<file path="config.mk">
export PLATFORM = asap7
export DESIGN_NAME = multicycle_control
export DESIGN_NICKNAME = d
export VERILOG_FILES = /design/src/rtl/multicycle_control.sv
export SDC_FILE = /design/constraint.sdc
export NUM_CORES = 1
export LEC_CHECK = 0
export ABC_CLOCK_PERIOD_IN_PS = 251
export BUFFER_PORTS_ARGS = -buffer_cell BUFx2_ASAP7_75t_R
export CAP_MARGIN = 10
export CORE_MARGIN = 1.2
export CORE_UTILIZATION = 44
export CORNER = BC
export DETAILED_ROUTE_END_ITERATION = 6
export GPL_TIMING_DRIVEN = 0
export PLACE_DENSITY = 0.71
export SYNTH_ARGS = -nofsm -noshare
export SYNTH_HDL_FRONTEND = slang
export SYNTH_SLANG_ARGS = --single-unit
</file>
<file path="constraint.sdc">
# times in ps, capacitances in fF
create_clock -name clk -period 251 [get_ports clk]
set_input_delay 0 -clock clk [delete_from_list [all_inputs] [get_ports clk]]
set_output_delay 0 -clock clk [all_outputs]
set_load 2 [all_outputs]
</file>
<file path="src/rtl/multicycle_control.sv">
// Main sequencing FSM for the multicycle RV32I core.
// Steps each instruction through fetch/decode/execute/memory/writeback.
// It also drives every datapath enable and mux select.
//
// state    | meaning
// ---------+-----------------------------------------------------
// RESET    | idle after reset, all outputs low
// FETCH    | load IR/oldPC, PC <= PC + 4
// DECODE   | present immSrc, dispatch on opcode
// MEMADR   | ALUOut <= rs1 + imm (lw/sw/jalr)
// MEMREAD  | read data memory at ALUOut
// MEMWB    | rd <= memData
// MEMWRITE | store rs2 at ALUOut
// EXECR    | ALUOut <= rs1 op rs2
// EXECI    | ALUOut <= rs1 op imm
// ALUWB    | rd <= ALUOut
// TARGET   | ALUOut <= oldPC + imm (branch/jal/auipc)
// BRANCH   | compare rs1/rs2, PC <= ALUOut when taken
// JAL      | PC <= ALUOut target, ALUOut <= oldPC + 4
// LUI      | rd <= immExt
module multicycle_control (
  input  logic       clk,
  input  logic       reset,
  input  logic [6:0] opcode,
  input  logic [2:0] funct3,
  input  logic       zero,
  input  logic       lt,
  input  logic       ltu,
  output logic       pcWrite,
  output logic       adrSrc,
  output logic       memWrite,
  output logic       irWrite,
  output logic       regWrite,
  output logic [1:0] resultSrc,
  output logic [1:0] aluSrcA,
  output logic [1:0] aluSrcB,
  output logic [1:0] aluOp,
  output logic [2:0] immSrc,
  output logic       illegal,
  output logic       instrDone,
  output logic [3:0] state
);

  typedef enum logic [3:0] {
    S_RESET    = 4'd0,
    S_FETCH    = 4'd1,
    S_DECODE   = 4'd2,
    S_MEMADR   = 4'd3,
    S_MEMREAD  = 4'd4,
    S_MEMWB    = 4'd5,
    S_MEMWRITE = 4'd6,
    S_EXECR    = 4'd7,
    S_EXECI    = 4'd8,
    S_ALUWB    = 4'd9,
    S_TARGET   = 4'd10,
    S_BRANCH   = 4'd11,
    S_JAL      = 4'd12,
    S_LUI      = 4'd13
  } state_t;

  localparam logic [6:0] OP_LOAD   = 7'b0000011;
  localparam logic [6:0] OP_STORE  = 7'b0100011;
  localparam logic [6:0] OP_JALR   = 7'b1100111;
  localparam logic [6:0] OP_REG    = 7'b0110011;
  localparam logic [6:0] OP_IMM    = 7'b0010011;
  localparam logic [6:0] OP_BRANCH = 7'b1100011;
  localparam logic [6:0] OP_JAL    = 7'b1101111;
  localparam logic [6:0] OP_AUIPC  = 7'b0010111;
  localparam logic [6:0] OP_LUI    = 7'b0110111;

  state_t state_q, state_d;
  logic [2:0] imm_sel;
  logic       br_taken;
  logic       br_bad;

  assign state = state_q;

  // State register; reset is asynchronous so outputs drop without a clock.
  always_ff @(posedge clk or posedge reset) begin
    if (reset) state_q <= S_RESET;
    else       state_q <= state_d;
  end

  // Immediate format from the opcode held in IR; stays constant for the whole instruction.
  always_comb begin
    imm_sel = 3'b111;
    unique case (opcode)
      OP_LOAD, OP_JALR:   imm_sel = 3'b000;
      OP_IMM:             imm_sel = (funct3 == 3'b001 || funct3 == 3'b101) ? 3'b101 : 3'b000;
      OP_STORE:           imm_sel = 3'b001;
      OP_BRANCH:          imm_sel = 3'b010;
      OP_JAL:             imm_sel = 3'b011;
      OP_LUI, OP_AUIPC:   imm_sel = 3'b100;
      default:            imm_sel = 3'b111;
    endcase
  end

  // Branch condition from the ALU flags; funct3 010/011 have no branch meaning.
  always_comb begin
    br_taken = 1'b0;
    br_bad   = 1'b0;
    unique case (funct3)
      3'b000:  br_taken = zero;
      3'b001:  br_taken = ~zero;
      3'b100:  br_taken = lt;
      3'b101:  br_taken = ~lt;
      3'b110:  br_taken = ltu;
      3'b111:  br_taken = ~ltu;
      default: br_bad   = 1'b1;
    endcase
  end

  // Next-state and Moore output decode.
  always_comb begin
    state_d   = S_RESET;
    pcWrite   = 1'b0;
    adrSrc    = 1'b0;
    memWrite  = 1'b0;
    irWrite   = 1'b0;
    regWrite  = 1'b0;
    resultSrc = 2'b00;
    aluSrcA   = 2'b00;
    aluSrcB   = 2'b00;
    aluOp     = 2'b00;
    illegal   = 1'b0;
    instrDone = 1'b0;
    immSrc    = (state_q == S_RESET || state_q == S_FETCH) ? 3'b000 : imm_sel;
    case (state_q)
      S_RESET: state_d = S_FETCH;
      S_FETCH: begin
        irWrite   = 1'b1;
        pcWrite   = 1'b1;
        aluSrcB   = 2'b10;
        resultSrc = 2'b10;
        state_d   = S_DECODE;
      end
      S_DECODE: begin
        case (opcode)
          OP_LOAD, OP_STORE, OP_JALR:   state_d = S_MEMADR;
          OP_REG:                       state_d = S_EXECR;
          OP_IMM:                       state_d = S_EXECI;
          OP_BRANCH, OP_JAL, OP_AUIPC:  state_d = S_TARGET;
          OP_LUI:                       state_d = S_LUI;
          default: begin
            state_d = S_FETCH;
            illegal = 1'b1;
          end
        endcase
      end
      S_MEMADR: begin
        aluSrcA = 2'b10;
        aluSrcB = 2'b01;
        case (opcode)
          OP_LOAD:  state_d = S_MEMREAD;
          OP_STORE: state_d = S_MEMWRITE;
          OP_JALR:  state_d = S_JAL;
          default:  state_d = S_FETCH;
        endcase
      end
      S_MEMREAD: begin
        adrSrc  = 1'b1;
        state_d = S_MEMWB;
      end
      S_MEMWB: begin
        resultSrc = 2'b01;
        regWrite  = 1'b1;
        instrDone = 1'b1;
        state_d   = S_FETCH;
      end
      S_MEMWRITE: begin
        adrSrc    = 1'b1;
        memWrite  = 1'b1;
        instrDone = 1'b1;
        state_d   = S_FETCH;
      end
      S_EXECR: begin
        aluSrcA = 2'b10;
        aluOp   = 2'b10;
        state_d = S_ALUWB;
      end
      S_EXECI: begin
        aluSrcA = 2'b10;
        aluSrcB = 2'b01;
        aluOp   = 2'b10;
        state_d = S_ALUWB;
      end
      S_ALUWB: begin
        regWrite  = 1'b1;
        instrDone = 1'b1;
        state_d   = S_FETCH;
      end
      S_TARGET: begin
        aluSrcA = 2'b01;
        aluSrcB = 2'b01;
        case (opcode)
          OP_BRANCH: state_d = S_BRANCH;
          OP_JAL:    state_d = S_JAL;
          OP_AUIPC:  state_d = S_ALUWB;
          default:   state_d = S_FETCH;
        endcase
      end
      S_BRANCH: begin
        aluSrcA   = 2'b10;
        aluOp     = 2'b01;
        instrDone = 1'b1;
        pcWrite   = br_taken;
        illegal   = br_bad;
        state_d   = S_FETCH;
      end
      S_JAL: begin
        pcWrite = 1'b1;
        aluSrcA = 2'b01;
        aluSrcB = 2'b10;
        state_d = S_ALUWB;
      end
      S_LUI: begin
        resultSrc = 2'b11;
        regWrite  = 1'b1;
        instrDone = 1'b1;
        state_d   = S_FETCH;
      end
      default: state_d = S_RESET;
    endcase
  end

endmodule

</file>
==> qor.txt, run 1 <==
Ys Warns = 1
Cell variety after synth = 28
Post-synth top flop = DFFASRHQNx1
final WL = 301 um
f_max = 4960 MHz
final net count = 179
wire per inst = 1.51 um
initial DRC count = 15
adder-cell share of the synthesized area = 0%
Initial Utilization = 46.0%
clock sink count = 4
unrepaired setup endpoints after global routing = false
GR Overflow Total = 0
Crit Path Category = flip-flop to primary output
maximum net fanout on the critical path = 10
htree depth = 1
xor and xnor area share after synthesis = 5.31%
Mapped Area = 12.3 um^2
Routability Congestion = 0.470
core area = 26.9 um^2
clock network power share = 8.4%
first-pass iteration count of the detailed router = 3
Syn Inst Count = 122
Post-synth ARST share = 100%
final hold vios = 0
Worst EP arrival = 202 ps
register clock-pin slew on the reported worst setup and hold paths = 7 ps
TritonCTS buffer count = 3
Max-slew headroom = 86.5%
Crit. End Element = primary output
nature of the critical path startpoint = flip-flop
Die ar. = 59.2 um^2
M3 wire len = 145 um
# IOs = 37
Leak = 10.6 nW
Clock Path Buffers = 2
final worst slack = 49.4 ps
largest net degree at the start of global routing = 11
switching share of power = 45.9%
endpoints failing setup = 0
DRT M2 WL = 110 um
post-route clock skew = 0.936 ps
vias in the first global route = 1,170
max cap viols = 0
Die Wd = 7.70 um
max-slew violation count = 0
Die Ht = 7.70 um
Final ANT Viol Nets = 0
PortBufs = 32
Cell Count, Final, Fillers Out = 200
worst min path class = input port to async pin
Syn Area/Cell = 0.101 um^2
post-DR vias/cell = 6.07
Final period util = 80.3%
Placed Cells incl. Taps = 195
count of hold-fix buffers inserted at cts = 2
Peak VDD IR = 10.8 mV
register area share after synthesis = 12.3%
worst hold slack = 1.20 ps
max reg flops = 4
GRT Total Usage = 6.51%
share of cells above drive strength 1 = 48.1%
DP Worst Slack = 78.6 ps
Flop pwr share = 11.2%
status = completed
main combinational cell family by area after synthesis = simple AND/OR/NAND/NOR gates
Post CTS Setup Buffer Count = 0
vias = 1,213
CTS tree = built
post-cts sizing count = 0
n_diodes = 0
post-synthesis simple-gate area fraction = 41.9%
first-pass GRT wire length = 515 um
CTS Root Cell = BUFx2
minimum clock period = 202 ps
combinational power share = 80.4%
complex-gate fraction of the synthesized area = 28.8%
Worst Tran Pin Value = 43.1 ps
Pint = 0.161 mW
critical path data required time = 251 ps
Power Dens Cells = 18,300 nW/um^2
NetSw = 0.137 mW
Rows = 19
synthesized flop and latch total = 4
clock latency on the worst-skew pair = 25 ps
Sum Neg Setup Slack = 0 ps
Layout area overhead = 31.9%
Final HPWL DP = 259 um
post-detailed-route DRC marker count = 0
M4 wire len = 25 um
power by group through the flow:
stage	logic (mW)	registers (mW)	clock network (mW)
2_1_floorplan	0.175	0.0334	0
3_3_place_gp	0.239	0.0337	0
5_1_grt	0.253	0.0337	0.0274
6_report	0.240	0.0334	0.0249
4_1_cts	0.243	0.0335	0.0254
3_5_place_dp	0.241	0.0338	0
cells in the final DEF, fill, tap and decap left out, drive strengths merged:
| cell | n |
|---|---|
| AOI211 | 1 |
| INV | 15 |
| AO32 | 3 |
| AOI21 | 3 |
| XNOR2 | 4 |
| NAND2 | 8 |
| DFFASRHQN | 4 |
| OA21 | 4 |
| AND3 | 17 |
| AO221 | 2 |
| AND2 | 15 |
| AO222 | 1 |
| OR5 | 2 |
| AND4 | 3 |
| AND5 | 2 |
| OAI21 | 1 |
| OR2 | 2 |
| OR4 | 2 |
| AO21 | 14 |
| BUF | 45 |
| TIEHI | 4 |
| OA211 | 4 |
| OR3 | 2 |
| NOR2 | 4 |
per-layer routing:
layer / up-vias / share of wire, % / global-route usage, %
M1: 509 / - / -
M2: 615 / 37 / 13.3
M3: 70 / 48 / 13.3
M4: 19 / 8.3 / 2.05
M5: 0 / 6.3 / 2.83
M6: 0 / 0 / 0
M7: - / 0 / 0
kinds of logic (layout without fill, tap and decap cells):
| kind of cell | after synthesis | count (layout) |
|---|---|---|
| compound gates | 33 | 33 |
| buf+inv | 23 | 60 |
| simple gates | 57 | 57 |
| xor+xnor | 4 | 4 |
| flops | 4 | 4 |
| other cells | 1 | 4 |
through the flow:
stage / utilization [%] / instance area (um^2) / total power [mW]
finish: 60.6 / 16.3 / 0.298
global route: 60.6 / 16.3 / 0.314
CTS: 60.6 / 16.3 / 0.301
detailed placement: 59.3 / 15.9 / 0.275
global placement: 59.3 / 15.9 / 0.273
floorplan: - / 12.5 / 0.209
path summary, 6_finish.rpt:
check,endpoint,start,cells past startpoint,slack (ps)
worst min register to register,state[3],state[3],3,75
max in group asynchronous,state[1],reset,4,240
min in group clk,state[2],opcode[5],3,12
worst max register to register,state[1],state[2],5,79
worst min-delay path,state[2],reset,4,1
worst max-delay path,illegal,state[2],6,49
critical path, cell delays in order (launching register included):
cell,delay [ps]
DFFASRHQNx1,36
BUFx2,24
AND2x2,24
AND3x1,22
OA211x2,29
AO32x1,22
BUFx2,16
synthesized netlist by cell type, types with 4 or more instances:
cell	count	area, um^2
AND2x2	15	1.31
AND3x1	17	1.49
AO21x1	14	1.22
BUFx2	5	0.365
DFFASRHQNx1	4	1.52
INVx1	11	0.481
INVx2	4	0.233
NAND2x1	8	0.700
NOR2x1	4	0.350
OA211x2	4	0.467
OA21x2	4	0.408
area by class of cell:
| class | count | area (um^2) |
|---|---|---|
| multi-input cells | 94 | 9.39 |
| clock buffers | 3 | 0.219 |
| flip-flops and latches | 4 | 1.52 |
| fillers | 172 | 10.6 |
| repair buffers | 34 | 2.48 |
| plain buffers | 8 | 0.685 |
| inverters | 15 | 0.714 |
| tie cells | 4 | 0.175 |
| well taps | 38 | 1.11 |
Power figures use the tool's default switching activity.
==> inputs of run 2 (changes only) <==
--- a/config.mk
+++ b/config.mk
@@ -5,15 +5,17 @@
 export SDC_FILE = /design/constraint.sdc
 export NUM_CORES = 1
 export LEC_CHECK = 0
-export ABC_CLOCK_PERIOD_IN_PS = 251
+export ABC_AREA = 1
+export ABC_CLOCK_PERIOD_IN_PS = 180
 export BUFFER_PORTS_ARGS = -buffer_cell BUFx2_ASAP7_75t_R
 export CAP_MARGIN = 10
+export CORE_ASPECT_RATIO = 0.5
 export CORE_MARGIN = 1.2
 export CORE_UTILIZATION = 44
 export CORNER = BC
 export DETAILED_ROUTE_END_ITERATION = 6
 export GPL_TIMING_DRIVEN = 0
-export PLACE_DENSITY = 0.71
+export PLACE_DENSITY = 0.72
 export SYNTH_ARGS = -nofsm -noshare
 export SYNTH_HDL_FRONTEND = slang
 export SYNTH_SLANG_ARGS = --single-unit
==> constraint.sdc (replaced) <==
# times in ps, capacitances in fF
create_clock -name clk -period 180 [get_ports clk]
set_input_delay 0 -clock clk [delete_from_list [all_inputs] [get_ports clk]]
set_output_delay 0 -clock clk [all_outputs]
set_load 2 [all_outputs]
==> qor.txt, run 2 <==
Worst EP arrival = 184 ps
Crit Path Category = flip-flop to flip-flop
CTS Root Cell = BUFx2
Peak VDD IR = 5.55 mV
Placement Cell Area = 18.4 um^2
Syn Area/Cell = 0.104 um^2
critical path data required time = 191 ps
post-detailed-route DRC marker count = 0
vias in the first global route = 1,231
main combinational cell family by area after synthesis = simple AND/OR/NAND/NOR gates
Worst Tran Pin Value = 53.3 ps
Rows = 14
register clock-pin slew on the reported worst setup and hold paths = 7 ps
register area share after synthesis = 10.2%
core area = 30.8 um^2
CTS tree = built
maximum net fanout on the critical path = 5
adder-cell share of the synthesized area = 0%
nature of the critical path startpoint = flip-flop
Leak = 12.4 nW
Layout area overhead = 31.6%
clock sink count = 4
first-pass iteration count of the detailed router = 3
final hold vios = 0
final net count = 213
max cap viols = 0
Initial Utilization = 48.4%
first-pass GRT wire length = 504 um
share of cells above drive strength 1 = 42.3%
clock latency on the worst-skew pair = 25 ps
max-slew violation count = 0
htree depth = 1
Ys Warns = 1
wire per inst = 1.33 um
post-synth top area cell = NOR2x1
most common cell after layout, fill and taps aside = BUFx2
PortBufs = 35
GRT Total Usage = 5.49%
Final ANT Viol Nets = 0
complex-gate fraction of the synthesized area = 18.7%
Syn Inst Count = 144
Die ar. = 69.3 um^2
Mapped Area = 14.9 um^2
Cell variety after synth = 26
post-DR vias/cell = 5.59
Final period util = 96.3%
overall power = 0.490 mW
highest-count cells in the layout ignoring fill and taps = 40 x BUFx2, 31 x NOR2x1, 24 x NAND2x1
xor and xnor area share after synthesis = 0%
post-synthesis simple-gate area fraction = 58.7%
Die Wd = 10.6 um
Synth top area share = 18.8%
fin area = 19.6 um^2
vias = 1,253
Power Dens Cells = 24,900 nW/um^2
fillers = 199
# IOs = 37
commonest cells in the synthesized netlist = 32 x NOR2x1, 24 x NAND2x1, 15 x INVx1
Post-synth ARST share = 100%
minimum clock period = 173 ps
TritonCTS buffer count = 3
Post-synth top flop = DFFASRHQNx1
Max-slew headroom = 83.4%
post-route clock skew = 0.746 ps
n_diodes = 0
Final HPWL DP = 264 um
most common cell in the netlist = NOR2x1
Core Util, Final = 63.7%
f_max = 5770 MHz
Clock Path Buffers = 2
Routability Congestion = 0.525
final WL = 299 um
GR Overflow Total = 0
max reg flops = 4
status = completed
initial DRC count = 18
synth top area cells = NOR2x1 19%, NAND2x1 14%, DFFASRHQNx1 10%
worst min path class = input port to async pin
Die Ht = 6.52 um
synthesized flop and latch total = 4
endpoints failing setup = 0
largest net degree at the start of global routing = 10
Crit. End Element = flip-flop
-- run 2: cell type report --
cell class	instances	area, um^2	share of cell area, %
buffer	3	0.379	1.93
clock buffer	3	0.219	1.11
inverter	26	1.43	7.28
multi-input combinational	110	11.6	59.1
sequential	4	1.52	7.73
tap	28	0.816	4.16
tie	4	0.175	0.892
timing repair buffer	46	3.48	17.8
-- run 2: metrics by stage --
stage,std cells,setup slack [ps],setup TNS (ps),hold WS [ps]
2_1_floorplan,147,11.8,0,-4.74
3_3_place_gp,210,7.09,0,9.24
3_5_place_dp,210,5.25,0,9.36
4_1_cts,218,2.68,0,1.02
5_1_grt,224,-0.724,-0.724,1.13
6_report,224,6.74,0,1.44
-- run 2: where the power goes --
group	leakage, nW	switching [mW]	total [mW]	internal, mW
clock	0.130	0.0126	0.0345	0.0219
combinational	11.9	0.233	0.404	0.172
sequential	0.434	0.00982	0.0510	0.0411
-- run 2: worst max-delay path, cell delays in order, from the launching register on --
cell and delay, ps:
DFFASRHQNx1 52, BUFx3 21, NOR2x2 10, INVx2 11, NOR2x1 17, INVx1 14, NOR2x1 10, NOR2x1 10
NAND2x1 10
-- run 2: worst paths after layout --
check                           end       from  cells after the start  slack [ps]
min                        state[2]      reset                      4           1
min reg2reg                state[2]   state[3]                      5          83
max in group asynchronous  state[1]      reset                      4         169
max                        state[1]   state[0]                      8           7
max reg2reg                state[1]   state[0]                      8           7
min in group clk           state[1]  opcode[5]                      5          16
-- run 2: what timing repair did --
action,in CTS,in global routing
gates resized for setup,1,0
setup buffers,3,6
hold buffers,2,0
pin swaps,1,3
endpoints found under the setup margin,3,4
endpoints found under the hold margin,4,0
-- run 2: logic make-up after synthesis --
kind of cell	Yosys count
simple gates	85
other cells	1
buf+inv	29
compound gates	25
flops	4
-- run 2: layer usage --
metal  track usage, %  share of wire (%)  routed length, um
M7                  0                  0                  0
M6                  0                  0                  0
M5               2.25                5.7                 17
M4               1.35                9.0                 27
M3               11.1                 45                136
M2               11.9                 39                118
==> inputs of run 3 (changes only) <==
--- a/config.mk
+++ b/config.mk
@@ -7,15 +7,15 @@
 export LEC_CHECK = 0
 export ABC_AREA = 1
 export ABC_CLOCK_PERIOD_IN_PS = 180
-export BUFFER_PORTS_ARGS = -buffer_cell BUFx2_ASAP7_75t_R
 export CAP_MARGIN = 10
 export CORE_ASPECT_RATIO = 0.5
 export CORE_MARGIN = 1.2
 export CORE_UTILIZATION = 44
 export CORNER = BC
 export DETAILED_ROUTE_END_ITERATION = 6
+export DONT_BUFFER_PORTS = 1
 export GPL_TIMING_DRIVEN = 0
-export PLACE_DENSITY = 0.72
+export PLACE_DENSITY = 0.61
 export SYNTH_ARGS = -nofsm -noshare
 export SYNTH_HDL_FRONTEND = slang
 export SYNTH_SLANG_ARGS = --single-unit
==> qor.txt, run 3 (synthesis gave the netlist of run 2 again) <==
M4 wire len = 31 um
Reg area = 1.52 um^2
post-route clock skew = 0.968 ps
FF-to-FF path depth = 7
final WL = 288 um
GR Overflow Total = 0
CTS tree = built
highest-count cells in the layout ignoring fill and taps = 31 x NOR2x1, 24 x NAND2x1, 15 x INVx1
n_diodes = 0
Crit Path Category = flip-flop to flip-flop
core area = 30.8 um^2
Die ar. = 69.3 um^2
Initial Utilization = 48.4%
final worst slack = 7.94 ps
DRT M2 WL = 123 um
nature of the critical path startpoint = flip-flop
post-detailed-route DRC marker count = 0
Peak VDD IR = 4.76 mV
first-pass GRT wire length = 469 um
CTS Root Cell = BUFx2
largest net degree at the start of global routing = 10
worst hold start = opcode[5]
critical path data required time = 192 ps
Final period util = 95.6%
Final HPWL DP = 250 um
top routing layer in use = M5
minimum clock period = 172 ps
# IOs = 37
endpoints failing setup = 0
share of cells above drive strength 1 = 28.0%
max cap viols = 0
maximum net fanout on the critical path = 9
register clock-pin slew on the reported worst setup and hold paths = 8 ps
Final ANT Viol Nets = 0
Worst EP arrival = 184 ps
Routability Congestion = 0.524
Power Dens Cells = 23,600 nW/um^2
Hold Path Depth = 5
htree depth = 1
Placed Cells incl. Taps = 175
fin area = 16.7 um^2
crit path from = state[0]
vias = 1,157
unrepaired setup endpoints after global routing = false
first-pass iteration count of the detailed router = 2
TritonCTS buffer count = 3
Placement Cell Area = 15.9 um^2
fillers = 177
M3 wire len = 113 um
Sum Neg Setup Slack = 0 ps
Die Ht = 6.52 um
Cell Count, Final, Fillers Out = 185
Reg2Reg Launch Point = state[0]
status = completed
clock sink count = 4
Die Wd = 10.6 um
area of the multi-input gates = 11.6 um^2
max reg flops = 4
f_max = 5810 MHz
Rows = 14
worst min path class = input port to flip-flop
post-DR vias/cell = 6.25
Leak = 10.1 nW
wire per inst = 1.56 um
Layout area overhead = 11.8%
PortBufs = 0
initial DRC count = 19
clock latency on the worst-skew pair = 25 ps
GRT Total Usage = 5.29%
Clock Path Buffers = 2
max-slew violation count = 0
final net count = 174
most common cell after layout, fill and taps aside = NOR2x1
Crit. End Element = flip-flop
vias in the first global route = 1,075
Worst Tran Pin Value = 52.4 ps
Max-slew headroom = 83.6%
DP Worst Slack = 2.10 ps
final hold vios = 0
-- run 3: cell count changes in the layout (fill, tap and decap cells not counted), sizes merged --
cell	before	now
BUF	52	13
-- run 3: routing by layer --
layer  track usage (%)  vias up
M7                   0        -
M6                   0        0
M5                2.57        0
M4                1.29       20
M3                9.08       66
M2                13.0      604
M1                   -      467
-- run 3: worst paths after layout --
kind | end | slack [ps]
max in group asynchronous | state[1] | 157
min in group asynchronous | state[3] | 11
setup reg to reg | state[0] | 8
hold reg to reg | state[2] | 83
setup / recovery | state[0] | 8
hold / removal | state[0] | 9
-- run 3: critical path, stage by stage (launching register included) --
cell and delay (ps):
DFFASRHQNx1 57, INVx2 26, NAND2x1 18, AND2x2 17
NOR2x1 10, NAND2x1 11, NOR2x1 11, OAI21x1 7
-- run 3: what timing repair did --
item	in CTS	in global routing
hold endpoints to repair	5	0
setup buffers	2	0
hold buffers	5	0
pin swaps	0	0
resized for setup	0	1
endpoints found under the setup margin	3	1
-- run 3: report_power, final --
group          switching (mW)  internal [mW]  total, mW
logic                   0.205         0.0995      0.305
registers              0.0119         0.0411     0.0530
clock network          0.0138         0.0219     0.0357
total                   0.231          0.163      0.394
-- run 3: final cells by class --
| cell class | count | share of cell area [%] |
|---|---|---|
| tap | 28 | 4.90 |
| tie | 4 | 1.05 |
| timing repair buffer | 7 | 3.23 |
| multi-input combinational | 110 | 69.6 |
| sequential | 4 | 9.09 |
| buffer | 3 | 2.27 |
| clock buffer | 3 | 1.31 |
| inverter | 26 | 8.57 |
-- run 3: per-stage QoR --
| step | hold WS (ps) | total power [mW] | utilization, % |
|---|---|---|---|
| after floorplan | -4.74 | 0.330 | - |
| after global placement | -2.43 | 0.353 | 51.5 |
| after detailed placement | -2.54 | 0.356 | 51.5 |
| after CTS | 8.08 | 0.395 | 53.9 |
| after global routing | 9.77 | 0.414 | 54.1 |
| final | 8.53 | 0.394 | 54.1 |
